This run uses the IHP SG13G2 PDK with a modified .lib file. The gates' delay, capacitance and power values were changed, so the results differ from those of the original IHP SG13G2. The other PDK files (.lef, .gds, wire RC) are unchanged.

--- src/rtl/tile_pixel_index_gen.sv ---
// Tile pixel index generator: maps the VGA scan position and board state to a
// per-pixel decoder select (tile_val) and 2-bit palette index (pix_idx), with a
// 3-cycle fixed-latency pipeline around an external synchronous glyph ROM.
module tile_pixel_index_gen #(
  parameter int unsigned BOARD_X = 95,
  parameter int unsigned BOARD_Y = 15,
  parameter int unsigned TILE    = 100,
  parameter int unsigned GAP     = 10,
  parameter int unsigned GW      = 64,
  parameter int unsigned GH      = 32
) (
  input  logic        clk,
  input  logic        rst_n,
  input  logic        pix_valid_in,
  input  logic [9:0]  h_cnt,
  input  logic [9:0]  v_cnt,
  input  logic [63:0] board,
  output logic [14:0] glyph_addr,
  input  logic        glyph_bit,
  output logic        pix_valid_out,
  output logic [3:0]  tile_val,
  output logic [1:0]  pix_idx,
  output logic        in_board
);

  localparam int unsigned BW    = 4 * TILE + 5 * GAP;
  localparam int unsigned PITCH = TILE + GAP;
  localparam int unsigned GX0   = (TILE - GW) / 2;
  localparam int unsigned GY0   = (TILE - GH) / 2;
  localparam int unsigned VMAX  = 11;

  typedef enum logic [1:0] {
    REG_OUT   = 2'd0,
    REG_FRAME = 2'd1,
    REG_CELL  = 2'd2
  } region_t;

  logic [63:0] board_q;

  // S1 / S2 pipeline registers
  logic        s1_valid, s2_valid;
  region_t     s1_region, s2_region;
  logic [3:0]  s1_val, s2_val;
  logic        s1_glyph, s2_glyph;

  // Classification results for the incoming pixel
  logic [31:0] px, py, lx, ly;
  logic        hit_x, hit_y, in_brd, in_glyph;
  logic [1:0]  col, row;
  logic [3:0]  cell_raw, cell_val;
  region_t     region_c;
  logic [14:0] addr_c;

  // Region, cell and glyph-box decode using range compares only
  always_comb begin
    px       = 32'(h_cnt);
    py       = 32'(v_cnt);
    hit_x    = 1'b0;
    hit_y    = 1'b0;
    col      = 2'd0;
    row      = 2'd0;
    lx       = 32'd0;
    ly       = 32'd0;
    for (int unsigned c = 0; c < 4; c++) begin
      if (px >= BOARD_X + GAP + c * PITCH && px < BOARD_X + GAP + c * PITCH + TILE) begin
        hit_x = 1'b1;
        col   = 2'(c);
        lx    = px - (BOARD_X + GAP + c * PITCH);
      end
      if (py >= BOARD_Y + GAP + c * PITCH && py < BOARD_Y + GAP + c * PITCH + TILE) begin
        hit_y = 1'b1;
        row   = 2'(c);
        ly    = py - (BOARD_Y + GAP + c * PITCH);
      end
    end
    in_brd   = (px >= BOARD_X) && (px < BOARD_X + BW) &&
               (py >= BOARD_Y) && (py < BOARD_Y + BW);
    cell_raw = board_q[{row, col, 2'b00} +: 4];
    cell_val = (cell_raw > 4'(VMAX)) ? 4'(VMAX) : cell_raw;
    in_glyph = hit_x && hit_y &&
               (lx >= GX0) && (lx < GX0 + GW) &&
               (ly >= GY0) && (ly < GY0 + GH);
    if (!in_brd)             region_c = REG_OUT;
    else if (hit_x && hit_y) region_c = REG_CELL;
    else                     region_c = REG_FRAME;
    addr_c   = in_glyph ? {cell_val, 5'(ly - GY0), 6'(lx - GX0)} : 15'd0;
  end

  // S1: register classification, glyph address and frame-start board snapshot
  always_ff @(posedge clk or negedge rst_n) begin
    if (!rst_n) begin
      s1_valid   <= 1'b0;
      s1_region  <= REG_OUT;
      s1_val     <= 4'd0;
      s1_glyph   <= 1'b0;
      glyph_addr <= 15'd0;
      board_q    <= 64'd0;
    end else begin
      s1_valid <= pix_valid_in;
      if (pix_valid_in) begin
        s1_region  <= region_c;
        s1_val     <= cell_val;
        s1_glyph   <= in_glyph;
        glyph_addr <= addr_c;
        if (h_cnt == 10'd0 && v_cnt == 10'd0) board_q <= board;
      end
    end
  end

  // S2: delay stage aligned with the glyph ROM read
  always_ff @(posedge clk or negedge rst_n) begin
    if (!rst_n) begin
      s2_valid  <= 1'b0;
      s2_region <= REG_OUT;
      s2_val    <= 4'd0;
      s2_glyph  <= 1'b0;
    end else begin
      s2_valid  <= s1_valid;
      s2_region <= s1_region;
      s2_val    <= s1_val;
      s2_glyph  <= s1_glyph;
    end
  end

  // Output stage: combine S2 decode with the returned glyph bit
  always_ff @(posedge clk or negedge rst_n) begin
    if (!rst_n) begin
      pix_valid_out <= 1'b0;
      tile_val      <= 4'd0;
      pix_idx       <= 2'd0;
      in_board      <= 1'b0;
    end else begin
      pix_valid_out <= s2_valid;
      tile_val      <= 4'd0;
      pix_idx       <= 2'd0;
      in_board      <= 1'b0;
      if (s2_valid) begin
        case (s2_region)
          REG_FRAME: begin
            pix_idx  <= 2'd1;
            in_board <= 1'b1;
          end
          REG_CELL: begin
            in_board <= 1'b1;
            if (s2_val == 4'd0) begin
              pix_idx <= 2'd2;
            end else begin
              tile_val <= s2_val;
              pix_idx  <= (s2_glyph && glyph_bit) ? 2'd1 : 2'd0;
            end
          end
          default: ;
        endcase
      end
    end
  end

endmodule

--- config.mk ---
export PLATFORM = ihp-sg13g2
export DESIGN_NAME = tile_pixel_index_gen
export DESIGN_NICKNAME = d
export VERILOG_FILES = /design/src/rtl/tile_pixel_index_gen.sv
export SDC_FILE = /design/constraint.sdc
export NUM_CORES = 1
export LEC_CHECK = 0
export BUFFER_PORTS_ARGS = -buffer_cell sg13g2_buf_1
export CAP_MARGIN = 20
export CORE_MARGIN = 24
export CORE_UTILIZATION = 35
export DETAILED_ROUTE_END_ITERATION = 6
export GPL_TIMING_DRIVEN = 1
export HOLD_SLACK_MARGIN = 0.02
export LIB_FILES = /design/modified/sg13g2_stdcell_typ_1p20V_25C.lib
export PLACE_DENSITY = 0.56
export RECOVER_POWER = 25
export SYNTH_ARGS = -nofsm -noshare
export SYNTH_HDL_FRONTEND = slang
export SYNTH_SLANG_ARGS = --single-unit
--- constraint.sdc ---
create_clock -name clk -period 6.3 [get_ports clk]
set_clock_uncertainty 0.15 [all_clocks]
set_input_delay 0.945 -clock clk [delete_from_list [all_inputs] [get_ports clk]]
set_output_delay 0.945 -clock clk [all_outputs]
set_load 0.1 [all_outputs]
--- ihp-sg13g2_excerpts/config.mk ---
# From ihp-sg13g2/config.mk (excerpt)
# A value set with ?= is a default, which the design's own settings replace.
export DONT_USE_CELLS += \
sg13g2_lgcp_1 \
sg13g2_sighold \
sg13g2_slgcp_1 \
sg13g2_dfrbp_2
export CORE_MARGIN ?= 17.5
export PLACE_DENSITY ?= 0.65
export MIN_ROUTING_LAYER    ?= Metal2
export MAX_ROUTING_LAYER    ?= Metal5
--- ihp-sg13g2_excerpts/tech.lef ---
# From ihp-sg13g2/lef/sg13g2_tech.lef (excerpt)
LAYER Metal1
  TYPE ROUTING ;
  DIRECTION HORIZONTAL ;
  PITCH 0.42 ;
  WIDTH 0.16 ;
END Metal1
LAYER Metal2
  TYPE ROUTING ;
  DIRECTION VERTICAL ;
  PITCH 0.48 ;
  WIDTH 0.20 ;
END Metal2
LAYER Metal3
  TYPE ROUTING ;
  DIRECTION HORIZONTAL ;
  PITCH 0.42 ;
  WIDTH 0.20 ;
END Metal3
LAYER Metal4
  TYPE ROUTING ;
  DIRECTION VERTICAL ;
  PITCH 0.48 ;
  WIDTH 0.20 ;
END Metal4
LAYER Metal5
  TYPE ROUTING ;
  DIRECTION HORIZONTAL ;
  PITCH 0.42 ;
  WIDTH 0.20 ;
END Metal5
# From ihp-sg13g2/lef/sg13g2_stdcell.lef (excerpt)
SITE CoreSite
  CLASS CORE ;
  SIZE 0.48 BY 3.78 ;
END CoreSite
--- ihp-sg13g2_excerpts/setRC.tcl ---
# From ihp-sg13g2/setRC.tcl (excerpt)
# kohm/um and pF/um, for estimates until the routed wires are extracted.
set_layer_rc -layer Metal2 -resistance 2.53519E-03 -capacitance 1.69121E-04
set_layer_rc -layer Metal3 -resistance 1.54329E-03 -capacitance 1.82832E-04
set_layer_rc -layer Metal4 -resistance 6.31424E-04 -capacitance 1.66454E-04
set_layer_rc -layer Metal5 -resistance 6.84051E-04 -capacitance 8.57431E-05
set_wire_rc -signal -resistance 2.07259E-03 -capacitance 1.73072E-04
set_wire_rc -clock -resistance 2.48603E-03 -capacitance 1.44812E-04
--- ihp-sg13g2_excerpts/modified/cells.lib ---
/* modified .lib: these are not the original PDK's values */
/* An excerpt, not the whole library; the values are the modified ones that the flow read. Cells:
   for some kinds of gate, the type with the most total area after synthesis of run 1. It also
   covers part of the worst setup path after layout of run 1. Some of that path's arcs have their
   delay table, with only the index points near the path's slews and loads. Of an arc's conditions,
   only those that set its delay on the path are kept. Further tables are examples, with their first
   few index points only. Everything else is left out. */
/* /design/modified/sg13g2_stdcell_typ_1p20V_25C.lib (modified) */
library (sg13g2_stdcell_typ_1p20V_25C) {
  delay_model : table_lookup;
  capacitive_load_unit (1,pf);
  leakage_power_unit : "1pW";
  time_unit : "1ns";
  voltage_unit : "1V";
  nom_voltage : 1.2;
  power_lut_template (POWER_7x7ds1) {
    variable_1 : input_transition_time;
    variable_2 : total_output_net_capacitance;
  }
  lu_table_template (TIMING_DELAY_7x7ds1) {
    variable_1 : input_net_transition;
    variable_2 : total_output_net_capacitance;
  }
  power_lut_template (passive_POWER_7x1ds1) {
    variable_1 : input_transition_time;
  }
  cell (sg13g2_a21oi_1) {
    area : 9.072;
    cell_leakage_power : 109.898;
    pin (Y) {
      direction : "output";
      function : "!((A1*A2)+B1)";
    }
    pin (A1) {
      direction : "input";
      capacitance : 0.00352629;
    }
    pin (A2) {
      direction : "input";
      capacitance : 0.0035679;
    }
    pin (B1) {
      direction : "input";
      capacitance : 0.0033676;
    }
  }
  cell (sg13g2_a221oi_1) {
    area : 14.5152;
    pin (Y) {
      direction : "output";
      function : "!((A1*A2)+(B1*B2)+C1)";
      timing () {
        related_pin : "A1";
        timing_sense : negative_unate;
        timing_type : combinational;
        when : "(A2 * B1 * !B2 * !C1)";
        cell_rise (TIMING_DELAY_7x7ds1) {
          index_1 ("0.174, 0.3294, 0.6408");
          index_2 ("0.0234, 0.039, 0.0648");
          values ( \
            "0.494232, 0.683574, 0.995538", \
            "0.550674, 0.742521, 1.05542", \
            "0.645537, 0.849304, 1.1703" \
          );
        }
      }
    }
    pin (A1) {
      direction : "input";
      capacitance : 0.00347086;
    }
    pin (A2) {
      direction : "input";
      capacitance : 0.00351289;
    }
    pin (B1) {
      direction : "input";
      capacitance : 0.0034217;
    }
    pin (B2) {
      direction : "input";
      capacitance : 0.00353409;
    }
    pin (C1) {
      direction : "input";
      capacitance : 0.0033414;
    }
  }
  cell (sg13g2_and2_1) {
    area : 9.072;
    cell_leakage_power : 93.5748;
    pin (X) {
      direction : "output";
      function : "(A*B)";
    }
    pin (A) {
      direction : "input";
      capacitance : 0.00254256;
    }
    pin (B) {
      direction : "input";
      capacitance : 0.00253612;
    }
  }
  cell (sg13g2_and3_2) {
    area : 12.7008;
    pin (X) {
      direction : "output";
      function : "(A*B*C)";
      timing () {
        related_pin : "C";
        timing_sense : positive_unate;
        timing_type : combinational;
        cell_rise (TIMING_DELAY_7x7ds1) {
          index_1 ("0.174, 0.3294, 0.6408");
          index_2 ("0.001, 0.0468, 0.078");
          values ( \
            "0.206383, 0.311281, 0.364211", \
            "0.248285, 0.357134, 0.410561", \
            "0.312362, 0.427716, 0.482777" \
          );
        }
      }
    }
    pin (A) {
      direction : "input";
      capacitance : 0.00255446;
    }
    pin (B) {
      direction : "input";
      capacitance : 0.00252396;
    }
    pin (C) {
      direction : "input";
      capacitance : 0.00252784;
    }
  }
  cell (sg13g2_buf_1) {
    area : 7.2576;
    cell_leakage_power : 63.9839;
    pin (X) {
      direction : "output";
      function : "A";
      timing () {
        related_pin : "A";
        timing_sense : positive_unate;
        timing_type : combinational;
        cell_rise (TIMING_DELAY_7x7ds1) {
          index_1 ("0.0186, 0.0966");
          index_2 ("0.039, 0.0648");
          values ( \
            "0.187491, 0.272366", \
            "0.227592, 0.312334" \
          );
        }
      }
    }
    pin (A) {
      direction : "input";
      capacitance : 0.00201442;
    }
  }
  cell (sg13g2_dfrbpq_1) {
    area : 48.9888;
    cell_leakage_power : 301.204;
    pin (Q) {
      direction : "output";
      function : "IQ";
      timing () {
        related_pin : "CLK";
        timing_sense : non_unate;
        timing_type : rising_edge;
        cell_rise (TIMING_DELAY_7x7ds1) {
          index_1 ("0.0186, 0.0966");
          index_2 ("0.001, 0.0234");
          values ( \
            "0.168817, 0.23928", \
            "0.209394, 0.280478" \
          );
        }
      }
    }
    pin (CLK) {
      direction : "input";
      capacitance : 0.00288047;
      internal_power () {
        rise_power (passive_POWER_7x1ds1) {
          index_1 ("0.0186, 0.0966, 0.174");
          values ( \
            "0.00651761, 0.00628969, 0.00630527" \
          );
        }
      }
    }
    pin (D) {
      direction : "input";
      capacitance : 0.0014764;
    }
    pin (RESET_B) {
      direction : "input";
      capacitance : 0.00529013;
    }
    ff (IQ,IQN) {
      clear : "RESET_B'";
      clocked_on : "CLK";
      next_state : "D";
    }
  }
  cell (sg13g2_inv_1) {
    area : 5.4432;
    cell_leakage_power : 57.9629;
    pin (Y) {
      direction : "output";
      function : "!(A)";
      timing () {
        related_pin : "A";
        timing_sense : negative_unate;
        timing_type : combinational;
        cell_rise (TIMING_DELAY_7x7ds1) {
          index_1 ("0.0186, 0.0966");
          index_2 ("0.001, 0.0234, 0.039");
          values ( \
            "0.0265285, 0.109517, 0.165297", \
            "0.0513851, 0.164319, 0.222321" \
          );
        }
      }
    }
    pin (A) {
      direction : "input";
      capacitance : 0.00312552;
    }
  }
  cell (sg13g2_mux2_1) {
    area : 18.144;
    cell_leakage_power : 179.827;
    pin (X) {
      direction : "output";
      function : "(!S*A0)+(S*A1)";
      timing () {
        related_pin : "S";
        timing_sense : negative_unate;
        timing_type : combinational;
        when : "(A0 * !A1)";
        cell_fall (TIMING_DELAY_7x7ds1) {
          index_1 ("0.0186, 0.0966, 0.174");
          index_2 ("0.001, 0.0234, 0.039");
          values ( \
            "0.206524, 0.304979, 0.358808", \
            "0.256268, 0.354616, 0.408627", \
            "0.287966, 0.386138, 0.440371" \
          );
        }
      }
      internal_power () {
        related_pin : "S";
        rise_power (POWER_7x7ds1) {
          index_1 ("0.0186, 0.0966, 0.174");
          index_2 ("0.001, 0.0234, 0.039");
          values ( \
            "0.00481069, 0.00501241, 0.00502698", \
            "0.00476228, 0.00495377, 0.00498472", \
            "0.00474574, 0.00489971, 0.00493235" \
          );
        }
      }
    }
    pin (A0) {
      direction : "input";
      capacitance : 0.00278055;
    }
    pin (A1) {
      direction : "input";
      capacitance : 0.00288461;
    }
    pin (S) {
      direction : "input";
      capacitance : 0.00505031;
    }
  }
  cell (sg13g2_nand2_1) {
    area : 7.2576;
    cell_leakage_power : 56.0595;
    pin (Y) {
      direction : "output";
      function : "!(A*B)";
    }
    pin (A) {
      direction : "input";
      capacitance : 0.00343426;
    }
    pin (B) {
      direction : "input";
      capacitance : 0.00354396;
    }
  }
  cell (sg13g2_nand3_1) {
    area : 9.072;
    pin (Y) {
      direction : "output";
      function : "!(A*B*C)";
      timing () {
        related_pin : "B";
        timing_sense : negative_unate;
        timing_type : combinational;
        cell_fall (TIMING_DELAY_7x7ds1) {
          index_1 ("0.0186, 0.0966, 0.174");
          index_2 ("0.0234, 0.039");
          values ( \
            "0.216939, 0.323891", \
            "0.256525, 0.364015", \
            "0.292803, 0.40217" \
          );
        }
      }
    }
    pin (A) {
      direction : "input";
      capacitance : 0.00342693;
    }
    pin (B) {
      direction : "input";
      capacitance : 0.00358129;
    }
    pin (C) {
      direction : "input";
      capacitance : 0.00354521;
    }
  }
  cell (sg13g2_nor2_1) {
    area : 7.2576;
    cell_leakage_power : 94.5328;
    pin (Y) {
      direction : "output";
      function : "!(A+B)";
    }
    pin (A) {
      direction : "input";
      capacitance : 0.00413532;
    }
    pin (B) {
      direction : "input";
      capacitance : 0.00396992;
    }
  }
  cell (sg13g2_nor2b_2) {
    area : 12.7008;
    pin (Y) {
      direction : "output";
      function : "!(A+!B_N)";
      timing () {
        related_pin : "B_N";
        timing_sense : positive_unate;
        timing_type : combinational;
        cell_rise (TIMING_DELAY_7x7ds1) {
          index_1 ("0.0186, 0.0966");
          index_2 ("0.001, 0.0468, 0.078");
          values ( \
            "0.0816996, 0.222541, 0.315931", \
            "0.121247, 0.262212, 0.355898" \
          );
        }
      }
    }
    pin (A) {
      direction : "input";
      capacitance : 0.00771344;
    }
    pin (B_N) {
      direction : "input";
      capacitance : 0.00364544;
    }
  }
  cell (sg13g2_o21ai_1) {
    area : 9.072;
    cell_leakage_power : 77.2504;
    pin (Y) {
      direction : "output";
      function : "!((A1+A2)*B1)";
      timing () {
        related_pin : "A2";
        timing_sense : negative_unate;
        timing_type : combinational;
        cell_fall (TIMING_DELAY_7x7ds1) {
          index_1 ("0.174, 0.3294, 0.6408");
          index_2 ("0.001, 0.0234, 0.039, 0.0648, 0.108");
          values ( \
            "0.106133, 0.278689, 0.374707, 0.526684, 0.77792", \
            "0.127326, 0.344335, 0.451913, 0.614231, 0.870878", \
            "0.149326, 0.443348, 0.575413, 0.762225, 1.04231" \
          );
        }
      }
      internal_power () {
        related_pin : "B1";
        rise_power (POWER_7x7ds1) {
          index_1 ("0.0186, 0.0966");
          index_2 ("0.001, 0.0234, 0.039");
          values ( \
            "0.00115651, 0.00150723, 0.00150202", \
            "0.00105178, 0.00134604, 0.00137266" \
          );
        }
      }
    }
    pin (A1) {
      direction : "input";
      capacitance : 0.00455159;
    }
    pin (A2) {
      direction : "input";
      capacitance : 0.00450981;
    }
    pin (B1) {
      direction : "input";
      capacitance : 0.004333;
    }
  }
  cell (sg13g2_or2_1) {
    area : 9.072;
    cell_leakage_power : 93.0649;
    pin (X) {
      direction : "output";
      function : "(A+B)";
      timing () {
        related_pin : "A";
        timing_sense : positive_unate;
        timing_type : combinational;
        cell_rise (TIMING_DELAY_7x7ds1) {
          index_1 ("0.0186, 0.0966");
          index_2 ("0.001, 0.0234, 0.039");
          values ( \
            "0.0653854, 0.141916, 0.192298", \
            "0.108495, 0.185632, 0.236076" \
          );
        }
      }
    }
    pin (A) {
      direction : "input";
      capacitance : 0.00241938;
    }
    pin (B) {
      direction : "input";
      capacitance : 0.00225118;
    }
  }
  cell (sg13g2_xnor2_1) {
    area : 14.5152;
    cell_leakage_power : 132.442;
    pin (Y) {
      direction : "output";
      function : "!(A^B)";
      timing () {
        related_pin : "A";
        timing_sense : non_unate;
        timing_type : combinational;
        cell_rise (TIMING_DELAY_7x7ds1) {
          index_1 ("0.0186, 0.0966, 0.174");
          index_2 ("0.001, 0.0234");
          values ( \
            "0.0641874, 0.21997", \
            "0.0966866, 0.257928", \
            "0.116876, 0.290713" \
          );
        }
      }
    }
    pin (A) {
      direction : "input";
      capacitance : 0.00505961;
    }
    pin (B) {
      direction : "input";
      capacitance : 0.00457948;
    }
  }
}
(results with the modified .lib)
## Yosys cells after proc, flatten, opt, wreduce, memory -nomap -nowiden

Index checks and enable logic that the tools add are counted.
W data, S select, Z words.

| cells by class | value |
|---|---|
| muxes and demuxes | 35 |
| shift-type cells | 1 |
| reductions and logical operators | 23 |
| bitwise gates (word level) | 0 |
| $mul | 0 |
| add/sub/neg operators | 10 |
| divide/modulo/power cells | 0 |
| eq/ne operators | 2 |
| order comparisons | 25 |

Operators by type and width:

| kind | number |
|---|---|
| $mux W32 | 8 |
| $lt A32 B7 Y1 const B | 2 |
| $shiftx A64 B7 Y4 | 1 |
| $lt A10 B9 Y1 const B | 5 |
| $sub A10 B8 Y11 const B | 3 |
| $sub A10 B9 Y11 const B | 3 |
| $ge A32 B5 Y1 const B | 1 |
| $ge A32 B6 Y1 const B | 1 |
| $ge A10 B8 Y1 const B | 3 |
| $ge A10 B9 Y1 const B | 3 |
| $ge A10 B7 Y1 const B | 2 |
| $logic_not A10 Y1 | 2 |
| $lt A10 B10 Y1 const B | 2 |
| $lt A10 B8 Y1 const B | 2 |
| $logic_and A1 B1 Y1 | 18 |
| $mux W2 | 8 |
| $mux W4 | 4 |
| $mux W15 | 1 |
| $mux W1 | 13 |
| $sub A10 B5 Y11 const B | 1 |
| $sub A10 B7 Y11 const B | 1 |
| $ge A10 B4 Y1 const B | 1 |
| $ge A10 B5 Y1 const B | 1 |
| $lt A10 B7 Y1 const B | 1 |
| other kinds (9) | 9 |

| word-level totals | value |
|---|---|
| word-level logic and storage cells | 110 |
| flip-flop bits (word level) | 103 |
| bits in latches | 0 |
| memories | 0 |
| memory bits (read-only) | 0 |
| output and inout bits | 23 |
| RAM bits | 0 |

## Logic depth before layout (Yosys ltp)

Gate-level depths: netlist of run 1.

| logic depth | value |
|---|---|
| word-level depth | 12 |
| depth in mapped cells | 15 |

## Worst setup path after synthesis of run 1

No wires, ideal clock.

| timing path | value |
|---|---|
| path kind | input -> register |
| start point | in v_cnt[0] |
| end point | reg glyph_addr[14] |
| data required time | 5992 ps |
| slack | 2691 ps |
| path buffers | 5 |
| stages on the path | 15 |
| arrival | 3301 ps |
| path through | buf_2 or3_1 buf_1 nand4_1 a22oi_1 buf_4 nand3_1 a221oi_1 and3_2 nor2b_2 mux2_1 nand3_1 buf_4 buf_16 o21ai_1 |

| between the ends | value |
|---|---|
| cells in the longest elaborated chain, start to end | 12 |
| elaborated cells between the ends (all ways) | 38 |
| those cells by class | add/sub: 4; order compare: 11; shift: 1; mux: 13; reduce/logical: 9 |

Ends and longest elaborated chain:

| element | RTL line | source |
|---|---|---|
| start, declared | 16 | `input logic [9:0] v_cnt,` |
| branches (longest 11 deep; another with $ge A10 B8 Y1) | n/a |  |
| $mux W15 * | 86 | `addr_c = in_glyph ? {cell_val, 5'(ly - GY0), 6'(lx - GX0)} : 15'd0;` |
| end signal, assigned | 104 | `glyph_addr <= addr_c;` |
| end, declared | 18 | `output logic [14:0] glyph_addr,` |

Mark *: on every way between the ends.
A chain may end at the register's enable or synchronous reset.

## Worst setup path after layout of run 1

| timing path | value |
|---|---|
| start point | in v_cnt[1] |
| end point | reg glyph_addr[14] |

Same word-level chain as after synthesis.

## Cells and area after synthesis of run 1, for the excerpt's cell types

Cells by type:

| cell | number | area of all instances (µm²) |
|---|---|---|
| dfrbpq_1 | 103 | 5045.8 |
| mux2_1 | 87 | 1578.5 |
| o21ai_1 | 57 | 517.1 |
| nor2_1 | 54 | 391.9 |
| nand2_1 | 44 | 319.3 |
| a21oi_1 | 32 | 290.3 |
| and2_1 | 25 | 226.8 |
| buf_1 | 31 | 225.0 |
| nand3_1 | 20 | 181.4 |
| a221oi_1 | 12 | 174.2 |
| xnor2_1 | 8 | 116.1 |
| inv_1 | 19 | 103.4 |
| or2_1 | 7 | 63.5 |
| and3_2 | 1 | 12.7 |
| nor2b_2 | 1 | 12.7 |
| types not in the excerpt (19) | 131 | 1618.1 |
| total | 632 | 10877.0 |

## Worst setup path after layout of run 1, arc by arc

Loads are pin plus wire capacitance. Wire resistance can move a delay away from a plain table lookup.

| launch | value |
|---|---|
| path kind | input -> register |
| arrival at the input port | 0.9450 ns |

Arc by arc:

| cell | timing arc | edges | wire delay to the input (ns) | input transition (ns) | load (pF) | arc delay (ns) |
|---|---|---|---|---|---|---|
| buf_1 | A -> X | fall -> fall | 0.0000 | 0.0001 | 0.0303 | 0.1357 |
| buf_1 | A -> X | fall -> fall | 0.0002 | 0.1173 | 0.0278 | 0.1861 |
| nand2_1 | B -> Y | fall -> rise | 0.0003 | 0.1094 | 0.0150 | 0.1237 |
| nand3_1 | B -> Y | rise -> fall | 0.0002 | 0.1069 | 0.0235 | 0.2619 |
| a221oi_1 | A1 -> Y | fall -> rise | 0.0005 | 0.2501 | 0.0288 | 0.5880 |
| o21ai_1 | A2 -> Y | rise -> fall | 0.0004 | 0.5627 | 0.0550 | 0.6552 |
| o21ai_1 | A1 -> Y | fall -> rise | 0.0002 | 0.5370 | 0.0187 | 0.4837 |
| and3_2 | C -> X | rise -> rise | 0.0001 | 0.3851 | 0.0142 | 0.2913 |
| nor2b_2 | B_N -> Y | rise -> rise | 0.0000 | 0.0712 | 0.0063 | 0.1246 |
| mux2_1 | S -> X | rise -> fall | 0.0000 | 0.0575 | 0.0042 | 0.2454 |
| nand3_1 | C -> Y | fall -> rise | 0.0000 | 0.0570 | 0.0062 | 0.0721 |
| buf_1 | A -> X | rise -> rise | 0.0000 | 0.0579 | 0.0495 | 0.2416 |
| o21ai_1 | A2 -> Y | rise -> fall | 0.0011 | 0.2436 | 0.0051 | 0.1506 |

| end of the path | value |
|---|---|
| arrival | 4.5082 ns |
| data required time | 6.3256 ns |
| slack | 1.8174 ns |

(results with the modified .lib)
==> run_results.csv, run 1 <==
group,metric,value,unit
route,wl_metal2,11600,um
route,drtPass1Iterations,4,
critical_path,critPathLaunchType,"input port",
synthesis,synth_compound_area_share,10.8,%
floorplan,core_area,0.0300,mm^2
global_route,grt_usage,6.37,%
global_route,grtUsagemetal2,14.7,%
clocking,clockBufferDepth,2,
synthesis,syn_nets,720,
timing,setup_viol,0,
critical_path,setup.worst_path.end_class,"register",
synthesis,synth_common_cells,"dfrbpq_1 (103), mux2_1 (87), o21ai_1 (57)",
clocking,numCtsBuffers,17,
floorplan,die_x,224,um
clocking,root_buffer,"buf_8",
global_route,metal4_usage,0.181,%
timing,min_period,4.48,ns
synthesis,synth_most_common_cell,"dfrbpq_1",
clocking,cts_tree,"done",
global_route,grt.overflow.total,0,
timing,tightest_slew,0.852,ns
synthesis,synth_mux_area_share,16.3,%
synthesis,syn_inst,632,
outcome,violations,"max-fanout violations",
synthesis,synth_area_per_cell,17.2,um^2
global_route,grtUsagemetal3,11.0,%
synthesis,yosysUniqueCellTypes,34,
pwr,p_leak,944,nW
place,gp_congestion,0.550,
floorplan,die_y,224,um
global_route,antenna_found_initial,0,
pwr,p_per_area,90.8,mW/mm^2
timing,rsz0062_at_grt,"false",
route,wl_per_cell,31.0,um
clocking,clk_pin_slew,0.04,ns
timing,fanout_violations,1,
global_route,grt_pass1_vias,5336,
timing,tns,0,ns
floorplan,initial_core_util,36.3,%
synthesis,yosys.area_share.simple,19.4,%
finish,antenna_cells,0,
place,hpwl,19700,um
synthesis,yosysSeqAreaShare,46.4,%
clocking,htree_levels,4,
critical_path,max_stage_delay,0.66,ns
synthesis,synth_comb_area_leader,"simple AND/OR/NAND/NOR gates",
route,antenna_left,0,
synthesis,synth_top_area_share,46.4,%
route,wl,23900,um
clocking,cts_setup_buffers,0,
critical_path,arrival,4.51,ns
clocking,ctsHoldBuffers,0,
timing,slew_violations,0,
timing,finalWorstSetupSlack,1.82,ns
critical_path,cp_max_fo,8,
floorplan,row_count,45,
worst_hold_path,hp-class,"register to register",
critical_path,critPathBufInv,3,
synthesis,ys_ff_latch,103,
route,vias_per_cell,6.43,
route,drt_iter0_drc,465,
synthesis,yosys.area_share.xor_xnor,1.60,%
critical_path,crit_slowest_cell,"o21ai_1",
finish,nets,852,
route,vias,4958,
timing,hold-worst-slack,0.0650,ns
timing,period_share,71.2,%
clocking,cts_resized,0,
timing,finalHoldViolations,0,
route,wl_metal4,856,um
clocking,cts.sinks,103,
synthesis,synth_top_cell_by_area,"dfrbpq_1",
critical_path,cp_cell_sequence,"buf_1, buf_1, nand2_1, nand3_1, a221oi_1, o21ai_1, o21ai_1, and3_2, nor2b_2, mux2_1, nand3_1, buf_1, o21ai_1",
floorplan,ioPinCount,111,
floorplan,tap_cells,0,
clocking,clk_latency,0.34,ns
critical_path,required,6.33,ns
place,place_ws,1.45,ns
critical_path,cp_top_family,"compound AO/OA/AOI/OAI gates",
outcome,status,"complete, but fails checks",
global_route,grt_max_degree,17,
finish,area_growth_syn_to_layout,13.7,%
global_route,grt_busiest_layer,"Metal2",
floorplan,die_area,0.0503,mm^2
route,metal3_wirelength,11400,um
critical_path,crit_type,"input port to register",
timing,relSlewSlack,66.0,%
finish,drive_above_1_share,2.72,%
synthesis,netlist_area,0.0109,mm^2
synthesis,synth_warnings,1,
timing,fmax,223,MHz
place,port_buffers,110,
route,drc_errors,0,
pwr,max-vdd-ir-drop,0.00153,V
synthesis,synthTopCellsByArea,"dfrbpq_1 (46%), mux2_1 (15%), o21ai_1 (4.8%), nor2_1 (3.6%), nand2_1 (2.9%)",
flow_run,cap_violations,0,
global_route,grt_first_pass_wirelength,37000,um
synthesis,synth_ff_type,"dfrbpq_1",
[cell usage in the layout (no fill, tap or decap)]
master	instances
a21o_1	7
a21oi_1	32
a21oi_2	1
a221oi_1	12
a22oi_1	8
and2_1	25
and3_1	5
and3_2	1
and4_1	2
buf_1	164
buf_16	16
buf_8	1
dfrbpq_1	103
inv_1	28
mux2_1	87
mux4_1	5
nand2_1	44
nand2_2	1
nand2b_1	15
nand3_1	20
nand3b_1	5
nand4_1	10
nor2_1	54
nor2b_1	8
nor2b_2	1
nor3_1	20
nor4_1	12
o21ai_1	57
or2_1	7
or3_1	5
or4_1	3
xnor2_1	8
xor2_1	4
[layout make-up]
type / count / area (um^2)
clock buffer: 17 / 749
clock inverter: 9 / 49.0
fill: 1834 / 17600
inverter: 19 / 103
multi-input combinational: 459 / 5230
sequential: 103 / 5050
timing repair buffer: 164 / 1190
[cells by family (layout without fill, tap and decap cells)]
logic type	after synthesis	in the layout
flip-flops	103	103
multiplexers	92	92
XOR/XNOR	12	12
buffers and inverters	70	209
AND/OR/NAND/NOR	238	238
AO/OA/AOI/OAI	117	117
[state kept, by name, indices dropped and copies added (netlist names), 2 cells and up]
| name | count |
|---|---|
| s2_val | 4 |
| pix_idx | 2 |
| board_q | 64 |
| s1_region | 2 |
| tile_val | 4 |
| glyph_addr | 15 |
| s2_region | 2 |
| s1_val | 4 |
[through the flow]
step                instance area (um^2)  total power [W]  instances  utilization, %
floorplan                          10900         0.000626        632               -
global placement                   11600         0.000667        745            38.6
detailed placement                 11600         0.000668        745            38.6
CTS                                12400          0.00113        771            41.3
global route                       12400          0.00117        771            41.3
finish                             12400          0.00112        771            41.3
[worst register-to-register path: cells and delay by family, from the launching register on]
kind | cells | stage delay (ns)
flip-flops | 1 | 0.20
AND/OR/NAND/NOR | 2 | 0.32
multiplexers | 1 | 0.20
AO/OA/AOI/OAI | 4 | 0.94
[path summary, 6_finish.rpt]
kind / slack (ns) / endpoint / from / cells after the start
max in group asynchronous: 3.61 / glyph_addr[6] / rst_n / 6
worst max register to register: 4.34 / s1_val[1] / board_q[50] / 7
worst min-delay path: 0.07 / s2_valid / s1_valid / 0
min in group asynchronous: 0.88 / board_q[6] / rst_n / 1
worst max-delay path: 1.82 / glyph_addr[14] / v_cnt[1] / 13
worst min register to register: 0.07 / s2_valid / s1_valid / 0
[power by group]
group | internal, W | total [W] | switching, W
clock | 0.000266 | 0.000460 | 0.000193
sequential | 0.000529 | 0.000532 | 0.00000310
combinational | 0.0000365 | 0.000131 | 0.0000944
[metal layers]
layer   up-vias  part of all wire (%)
Metal1     2588                     -
Metal2     2237                    49
Metal3      129                    48
Metal4        4                   3.6
Metal5        -                 0.084
(Power assumes the default switching activity.)
==> run 2, diff against run 1 <==
--- a/config.mk
+++ b/config.mk
@@ -5,6 +5,7 @@
 export SDC_FILE = /design/constraint.sdc
 export NUM_CORES = 1
 export LEC_CHECK = 0
+export ABC_AREA = 1
 export BUFFER_PORTS_ARGS = -buffer_cell sg13g2_buf_1
 export CAP_MARGIN = 20
 export CORE_MARGIN = 24
@@ -13,7 +14,7 @@
 export GPL_TIMING_DRIVEN = 1
 export HOLD_SLACK_MARGIN = 0.02
 export LIB_FILES = /design/modified/sg13g2_stdcell_typ_1p20V_25C.lib
-export PLACE_DENSITY = 0.56
+export PLACE_DENSITY = 0.58
 export RECOVER_POWER = 25
 export SYNTH_ARGS = -nofsm -noshare
 export SYNTH_HDL_FRONTEND = slang
==> constraint.sdc (replaced) <==
create_clock -name clk -period 3.7 [get_ports clk]
set_clock_uncertainty 0.15 [all_clocks]
set_input_delay 0.555 -clock clk [delete_from_list [all_inputs] [get_ports clk]]
set_output_delay 0.555 -clock clk [all_outputs]
set_load 0.1 [all_outputs]
(results with the modified .lib)
==> run_results.csv, run 2 <==
group,metric,value,unit
outcome,status,"complete, but fails checks",
outcome,violations,"max-fanout violations",
critical_path,reg2reg_slack,2.19,ns
timing,min_period,2.93,ns
clocking,htree_levels,4,
clocking,cts.sinks,103,
clocking,numCtsBuffers,17,
floorplan,die_x,227,um
clocking,ctsHoldBuffers,0,
route,vias_per_cell,5.51,
global_route,grt_usage,6.05,%
synthesis,synth_ff_type,"dfrbpq_1",
synthesis,netlist_area,0.0112,mm^2
clocking,clk_latency,0.34,ns
worst_hold_path,hold_path_end,"s2_valid",
floorplan,ioPinCount,111,
worst_hold_path,hp-start,"s1_valid",
synthesis,yosysSeqAreaShare,44.9,%
place,gp_congestion,0.515,
finish,area_growth_syn_to_layout,14.0,%
finish,antenna_cells,0,
synthesis,synth_common_cells,"nand2_1 (144), dfrbpq_1 (103), nor2_1 (89)",
synthesis,synthTopCellsByArea,"dfrbpq_1 (45%), mux2_1 (11%), nand2_1 (9.3%), nor2_1 (5.7%), nand2_2 (4.6%)",
route,wl,22900,um
synthesis,synth_most_common_cell,"nand2_1",
floorplan,die_y,227,um
global_route,grt_first_pass_wirelength,35700,um
finish,final_area,0.0128,mm^2
floorplan,tap_cells,0,
synthesis,yosysUniqueCellTypes,32,
floorplan,row_count,46,
critical_path,r2r_cells,13,
timing,fanout_violations,1,
finish,largest_reg_flops,64,
route,drtPass1Iterations,4,
clocking,cts_tree,"done",
flow_run,cap_violations,0,
place,hpwl,19200,um
pwr,p_per_area,153,mW/mm^2
synthesis,syn_nets,822,
critical_path,setup.worst_path.end_class,"register",
timing,slew_violations,0,
timing,tns,0,ns
clocking,clockBufferDepth,2,
pwr,p_leak,966,nW
place,port_buffers,110,
critical_path,rr_startpoint,"board_q[43]",
synthesis,synth_warnings,1,
finish,largestRegisters,"board_q x64, glyph_addr x15",
finish,final_core_util,41.2,%
timing,setup_viol,0,
global_route,antenna_found_initial,0,
clocking,clk_pin_slew,0.03,ns
timing,finalHoldViolations,0,
route,wl_per_cell,25.7,um
clocking,cts_resized,0,
finish,layout_commonest_cell,"buf_1",
timing,period_share,79.3,%
timing,relSlewSlack,78.1,%
critical_path,r2r_end,"s1_val[1]",
route,antenna_left,0,
critical_path,arrival,2.99,ns
synthesis,syn_inst,734,
floorplan,initial_core_util,36.1,%
timing,tightest_slew,0.550,ns
finish,regMostFlops,"board_q",
critical_path,cp_max_fo,8,
synthesis,ys_ff_latch,103,
clocking,root_buffer,"buf_8",
floorplan,core_area,0.0311,mm^2
finish,n_fill_cell,2017,
global_route,grt_max_degree,17,
global_route,grt.overflow.total,0,
worst_hold_path,min_delay_path_depth,0,
pwr,max-vdd-ir-drop,0.00178,V
timing,fmax,341,MHz
finish,nets,974,
worst_hold_path,hp-class,"register to register",
pwr,finalPower,0.00196,W
route,drt_iter0_drc,182,
route,drc_errors,0,
route,vias,4917,
synthesis,synth_top_cell_by_area,"dfrbpq_1",
timing,rsz0062_at_grt,"false",
place,post_dp_cell_area,0.0120,mm^2
synthesis,synth_top_area_share,44.9,%
critical_path,required,3.76,ns
finish,final_cell_mix,"buf_1 (162), nand2_1 (144), dfrbpq_1 (103)",
floorplan,die_area,0.0516,mm^2
clocking,cts_setup_buffers,0,
finish,drive_above_1_share,11.8,%
global_route,grt_pass1_vias,5401,
critical_path,critPathLaunchType,"input port",
timing,hold-worst-slack,0.0613,ns
synthesis,synth_area_per_cell,15.3,um^2
critical_path,crit_type,"input port to register",
## run 2: logic make-up (layout without fill, tap and decap cells)
kind of cell | after synthesis | after routing | share of synthesized area (%)
buffers and inverters | 88 | 247 | 6.97
and+or+nand+nor | 443 | 443 | 33.9
muxes | 66 | 66 | 10.6
AOI/OAI and AO/OA | 20 | 20 | 1.77
xor gates and xnor gates | 14 | 14 | 1.81
DFF | 103 | 103 | 44.9
## run 2: through the flow
stage / instances / worst slack, ns
after global placement: 867 / 0.427
after global routing: 893 / 0.471
after detailed placement: 867 / 0.403
after floorplan: 734 / 1.18
after CTS: 893 / 0.769
final: 893 / 0.766
## run 2: power breakdown
| group | internal [W] | switching (W) |
|---|---|---|
| clock | 0.000453 | 0.000318 |
| sequential | 0.000910 | 0.00000659 |
| combinational | 0.0000693 | 0.000204 |
## run 2: final cells by class
type / count / area (um^2) / share of cell area [%]
clock buffers: 17 / 749 / 5.85
clock inverters: 9 / 49.0 / 0.382
inverters: 57 / 361 / 2.82
multi-input cells: 543 / 5420 / 42.3
flip-flops and latches: 103 / 5050 / 39.4
repair buffers: 164 / 1190 / 9.31
## run 2: how the worst max path moves through the flow
stage | endpoint | startpoint
2_1_floorplan | glyph_addr[10] | h_cnt[5]
3_3_place_gp | glyph_addr[12] | h_cnt[3]
3_5_place_dp | glyph_addr[11] | h_cnt[0]
4_1_cts | glyph_addr[11] | h_cnt[0]
5_1_grt | s1_val[1] | h_cnt[3]
6_report | s1_val[1] | h_cnt[3]
## run 2: per-layer routing
| metal | wire length [um] | GRT usage (%) |
|---|---|---|
| Metal5 | 0 | 0 |
| Metal4 | 212 | 0 |
| Metal2 | 11800 | 14.2 |
| Metal3 | 10900 | 10.3 |
## run 2: worst max-delay path, stage by stage
cell and delay (ns):
buf_1 0.10, buf_1 0.26, nand2_2 0.13, nand2_2 0.08, nand2_2 0.12, nand2_2 0.07
nand2_2 0.09, nand2_2 0.12, buf_1 0.21, buf_1 0.30, nand3b_1 0.15, nand2_1 0.08
nand2_1 0.07, nor2_1 0.08, nor2_1 0.05, nand2_1 0.05, nand2_1 0.14, nand2_1 0.11
nand2_1 0.11, nand2_1 0.07, nand2_1 0.06
==> run 3, diff against run 2 <==
--- a/config.mk
+++ b/config.mk
@@ -14,7 +14,7 @@
 export GPL_TIMING_DRIVEN = 1
 export HOLD_SLACK_MARGIN = 0.02
 export LIB_FILES = /design/modified/sg13g2_stdcell_typ_1p20V_25C.lib
-export PLACE_DENSITY = 0.58
+export PLACE_DENSITY = 0.56
 export RECOVER_POWER = 25
 export SYNTH_ARGS = -nofsm -noshare
 export SYNTH_HDL_FRONTEND = slang
==> constraint.sdc (replaced) <==
create_clock -name clk -period 2.7 [get_ports clk]
set_clock_uncertainty 0.15 [all_clocks]
set_input_delay 0.405 -clock clk [delete_from_list [all_inputs] [get_ports clk]]
set_output_delay 0.405 -clock clk [all_outputs]
set_load 0.1 [all_outputs]
(results with the modified .lib)
==> run_results.csv, run 3 (synthesis gave the netlist of run 2 again) <==
group,metric,value,unit
outcome,violations,"max-fanout violations",
route,wl_per_cell,24.7,um
finish,multi_input_area,0.00542,mm^2
clocking,cts_resized,0,
critical_path,rr_startpoint,"board_q[43]",
critical_path,r2r_end,"glyph_addr[12]",
timing,fmax,424,MHz
critical_path,crit_slowest_cell,"buf_1",
critical_path,max_stage_delay,0.16,ns
clocking,cts_setup_buffers,0,
pwr,p_per_area,204,mW/mm^2
timing,setup_viol,0,
route,metal3_wirelength,10800,um
route,vias_per_cell,5.36,
floorplan,tap_cells,0,
finish,nets,1021,
timing,tightest_slew,0.562,ns
place,port_buffers,110,
clocking,ctsHoldBuffers,0,
timing,fanout_violations,1,
timing,period_share,87.3,%
route,antenna_left,0,
timing,slew_violations,0,
critical_path,crit_type,"input port to register",
finish,largestRegisters,"board_q x64, glyph_addr x15",
floorplan,die_y,227,um
clocking,htree_levels,4,
pwr,max-vdd-ir-drop,0.00427,V
finish,n_fill_cell,1968,
critical_path,arrival,2.42,ns
timing,tns,0,ns
critical_path,cp_max_fo,7,
critical_path,critPathLaunchType,"input port",
global_route,grt_pass1_vias,5506,
clocking,root_buffer,"buf_8",
global_route,grt_usage,6.13,%
global_route,grt_max_degree,17,
global_route,grt.overflow.total,0,
route,drtPass1Iterations,6,
critical_path,required,2.76,ns
pwr,p_leak,950,nW
timing,rsz0062_at_grt,"false",
worst_hold_path,hp-class,"register to register",
clocking,clk_pin_slew,0.04,ns
route,drc_errors,0,
finish,antenna_cells,0,
clocking,clk_latency,0.34,ns
clocking,numCtsBuffers,17,
pwr,finalPower,0.00271,W
route,wl,23200,um
finish,drive_above_1_share,13.2,%
critical_path,cp_cell_sequence,"buf_1, nor2_2, nand2_2, nand2_2, nand2_2, nand2_2, nand2_2, nand2_2, nand2_2, buf_2, buf_1, nor2b_1, nor2_1, nand2_1, nand2_1, nor2_1, nor2b_1, nand2_1, nand2_1, nand2_1, nand2_1, nand3_1, nand2_1",
timing,relSlewSlack,77.6,%
floorplan,ioPinCount,111,
finish,final_cell_mix,"buf_1 (190), nand2_1 (144), dfrbpq_1 (103)",
route,vias,5038,
place,hpwl,19600,um
finish,regMostFlops,"board_q",
critical_path,critPathBufInv,3,
finish,largest_reg_flops,64,
timing,min_period,2.36,ns
critical_path,setup.worst_path.end_class,"register",
timing,finalHoldViolations,0,
global_route,grt_first_pass_wirelength,36200,um
flow_run,cap_violations,0,
clocking,clockBufferDepth,2,
critical_path,crit_cells,23,
outcome,status,"complete, but fails checks",
floorplan,die_x,227,um
route,wl_metal4,229,um
finish,final_core_util,42.7,%
critical_path,r2r_cells,13,
clocking,cts_tree,"done",
critical_path,cp-startpoint,"h_cnt[0]",
floorplan,die_area,0.0516,mm^2
clocking,cts.sinks,103,
critical_path,endpoint,"glyph_addr[12]",
place,gp_congestion,0.509,
route,drt_iter0_drc,219,
finish,layout_commonest_cell,"buf_1",
floorplan,row_count,46,
global_route,antenna_found_initial,0,
floorplan,initial_core_util,36.1,%
critical_path,cp_top_family,"simple AND/OR/NAND/NOR gates",
floorplan,core_area,0.0311,mm^2
finish,area_growth_syn_to_layout,18.3,%
finish,seq_area,0.00505,mm^2
critical_path,reg2reg_slack,1.24,ns
route,wl_metal2,12200,um
-- run 3: per-stage QoR --
step | cells | hold WS [ns] | area [um^2] | worst slack (ns)
after floorplan | 734 | 0.0489 | 11200 | 0.329
after global routing | 940 | 0.0554 | 13300 | 0.121
after detailed placement | 914 | 0.0496 | 12500 | -0.0113
final | 940 | 0.0582 | 13300 | 0.344
after global placement | 914 | 0.0495 | 12500 | 0.0286
after CTS | 940 | 0.0561 | 13300 | 0.343
-- run 3: cell type report --
class / count / area share (%)
multi-input cells: 543 / 40.7
flip-flops and latches: 103 / 37.9
repair buffers: 211 / 12.7
clock buffers: 17 / 5.63
inverters: 57 / 2.71
clock inverters: 9 / 0.368
-- run 3: worst min path at each step --
stage / start / end / slack, ns / cells after the start
finish: s1_valid / s2_valid / 0.06 / 0
floorplan: s1_valid / s2_valid / 0.05 / 0
CTS: s1_valid / s2_valid / 0.06 / 0
global placement: s1_valid / s2_valid / 0.05 / 0
global route: s1_valid / s2_valid / 0.06 / 0
detailed placement: s1_valid / s2_valid / 0.05 / 0
-- run 3: power breakdown --
| part | total (W) | switching (W) | internal, W |
|---|---|---|---|
| registers | 0.00126 | 0.00000947 | 0.00125 |
| logic | 0.000401 | 0.000287 | 0.000114 |
| clock network | 0.00106 | 0.000436 | 0.000620 |
| total | 0.00271 | 0.000733 | 0.00198 |
-- run 3: routing by layer --
metal	up-vias	part of all wire, %	GRT usage, %
Metal5	-	0	0
Metal1	2828	-	-
Metal2	2173	53	14.5
Metal4	0	0.99	0
Metal3	37	46	10.4
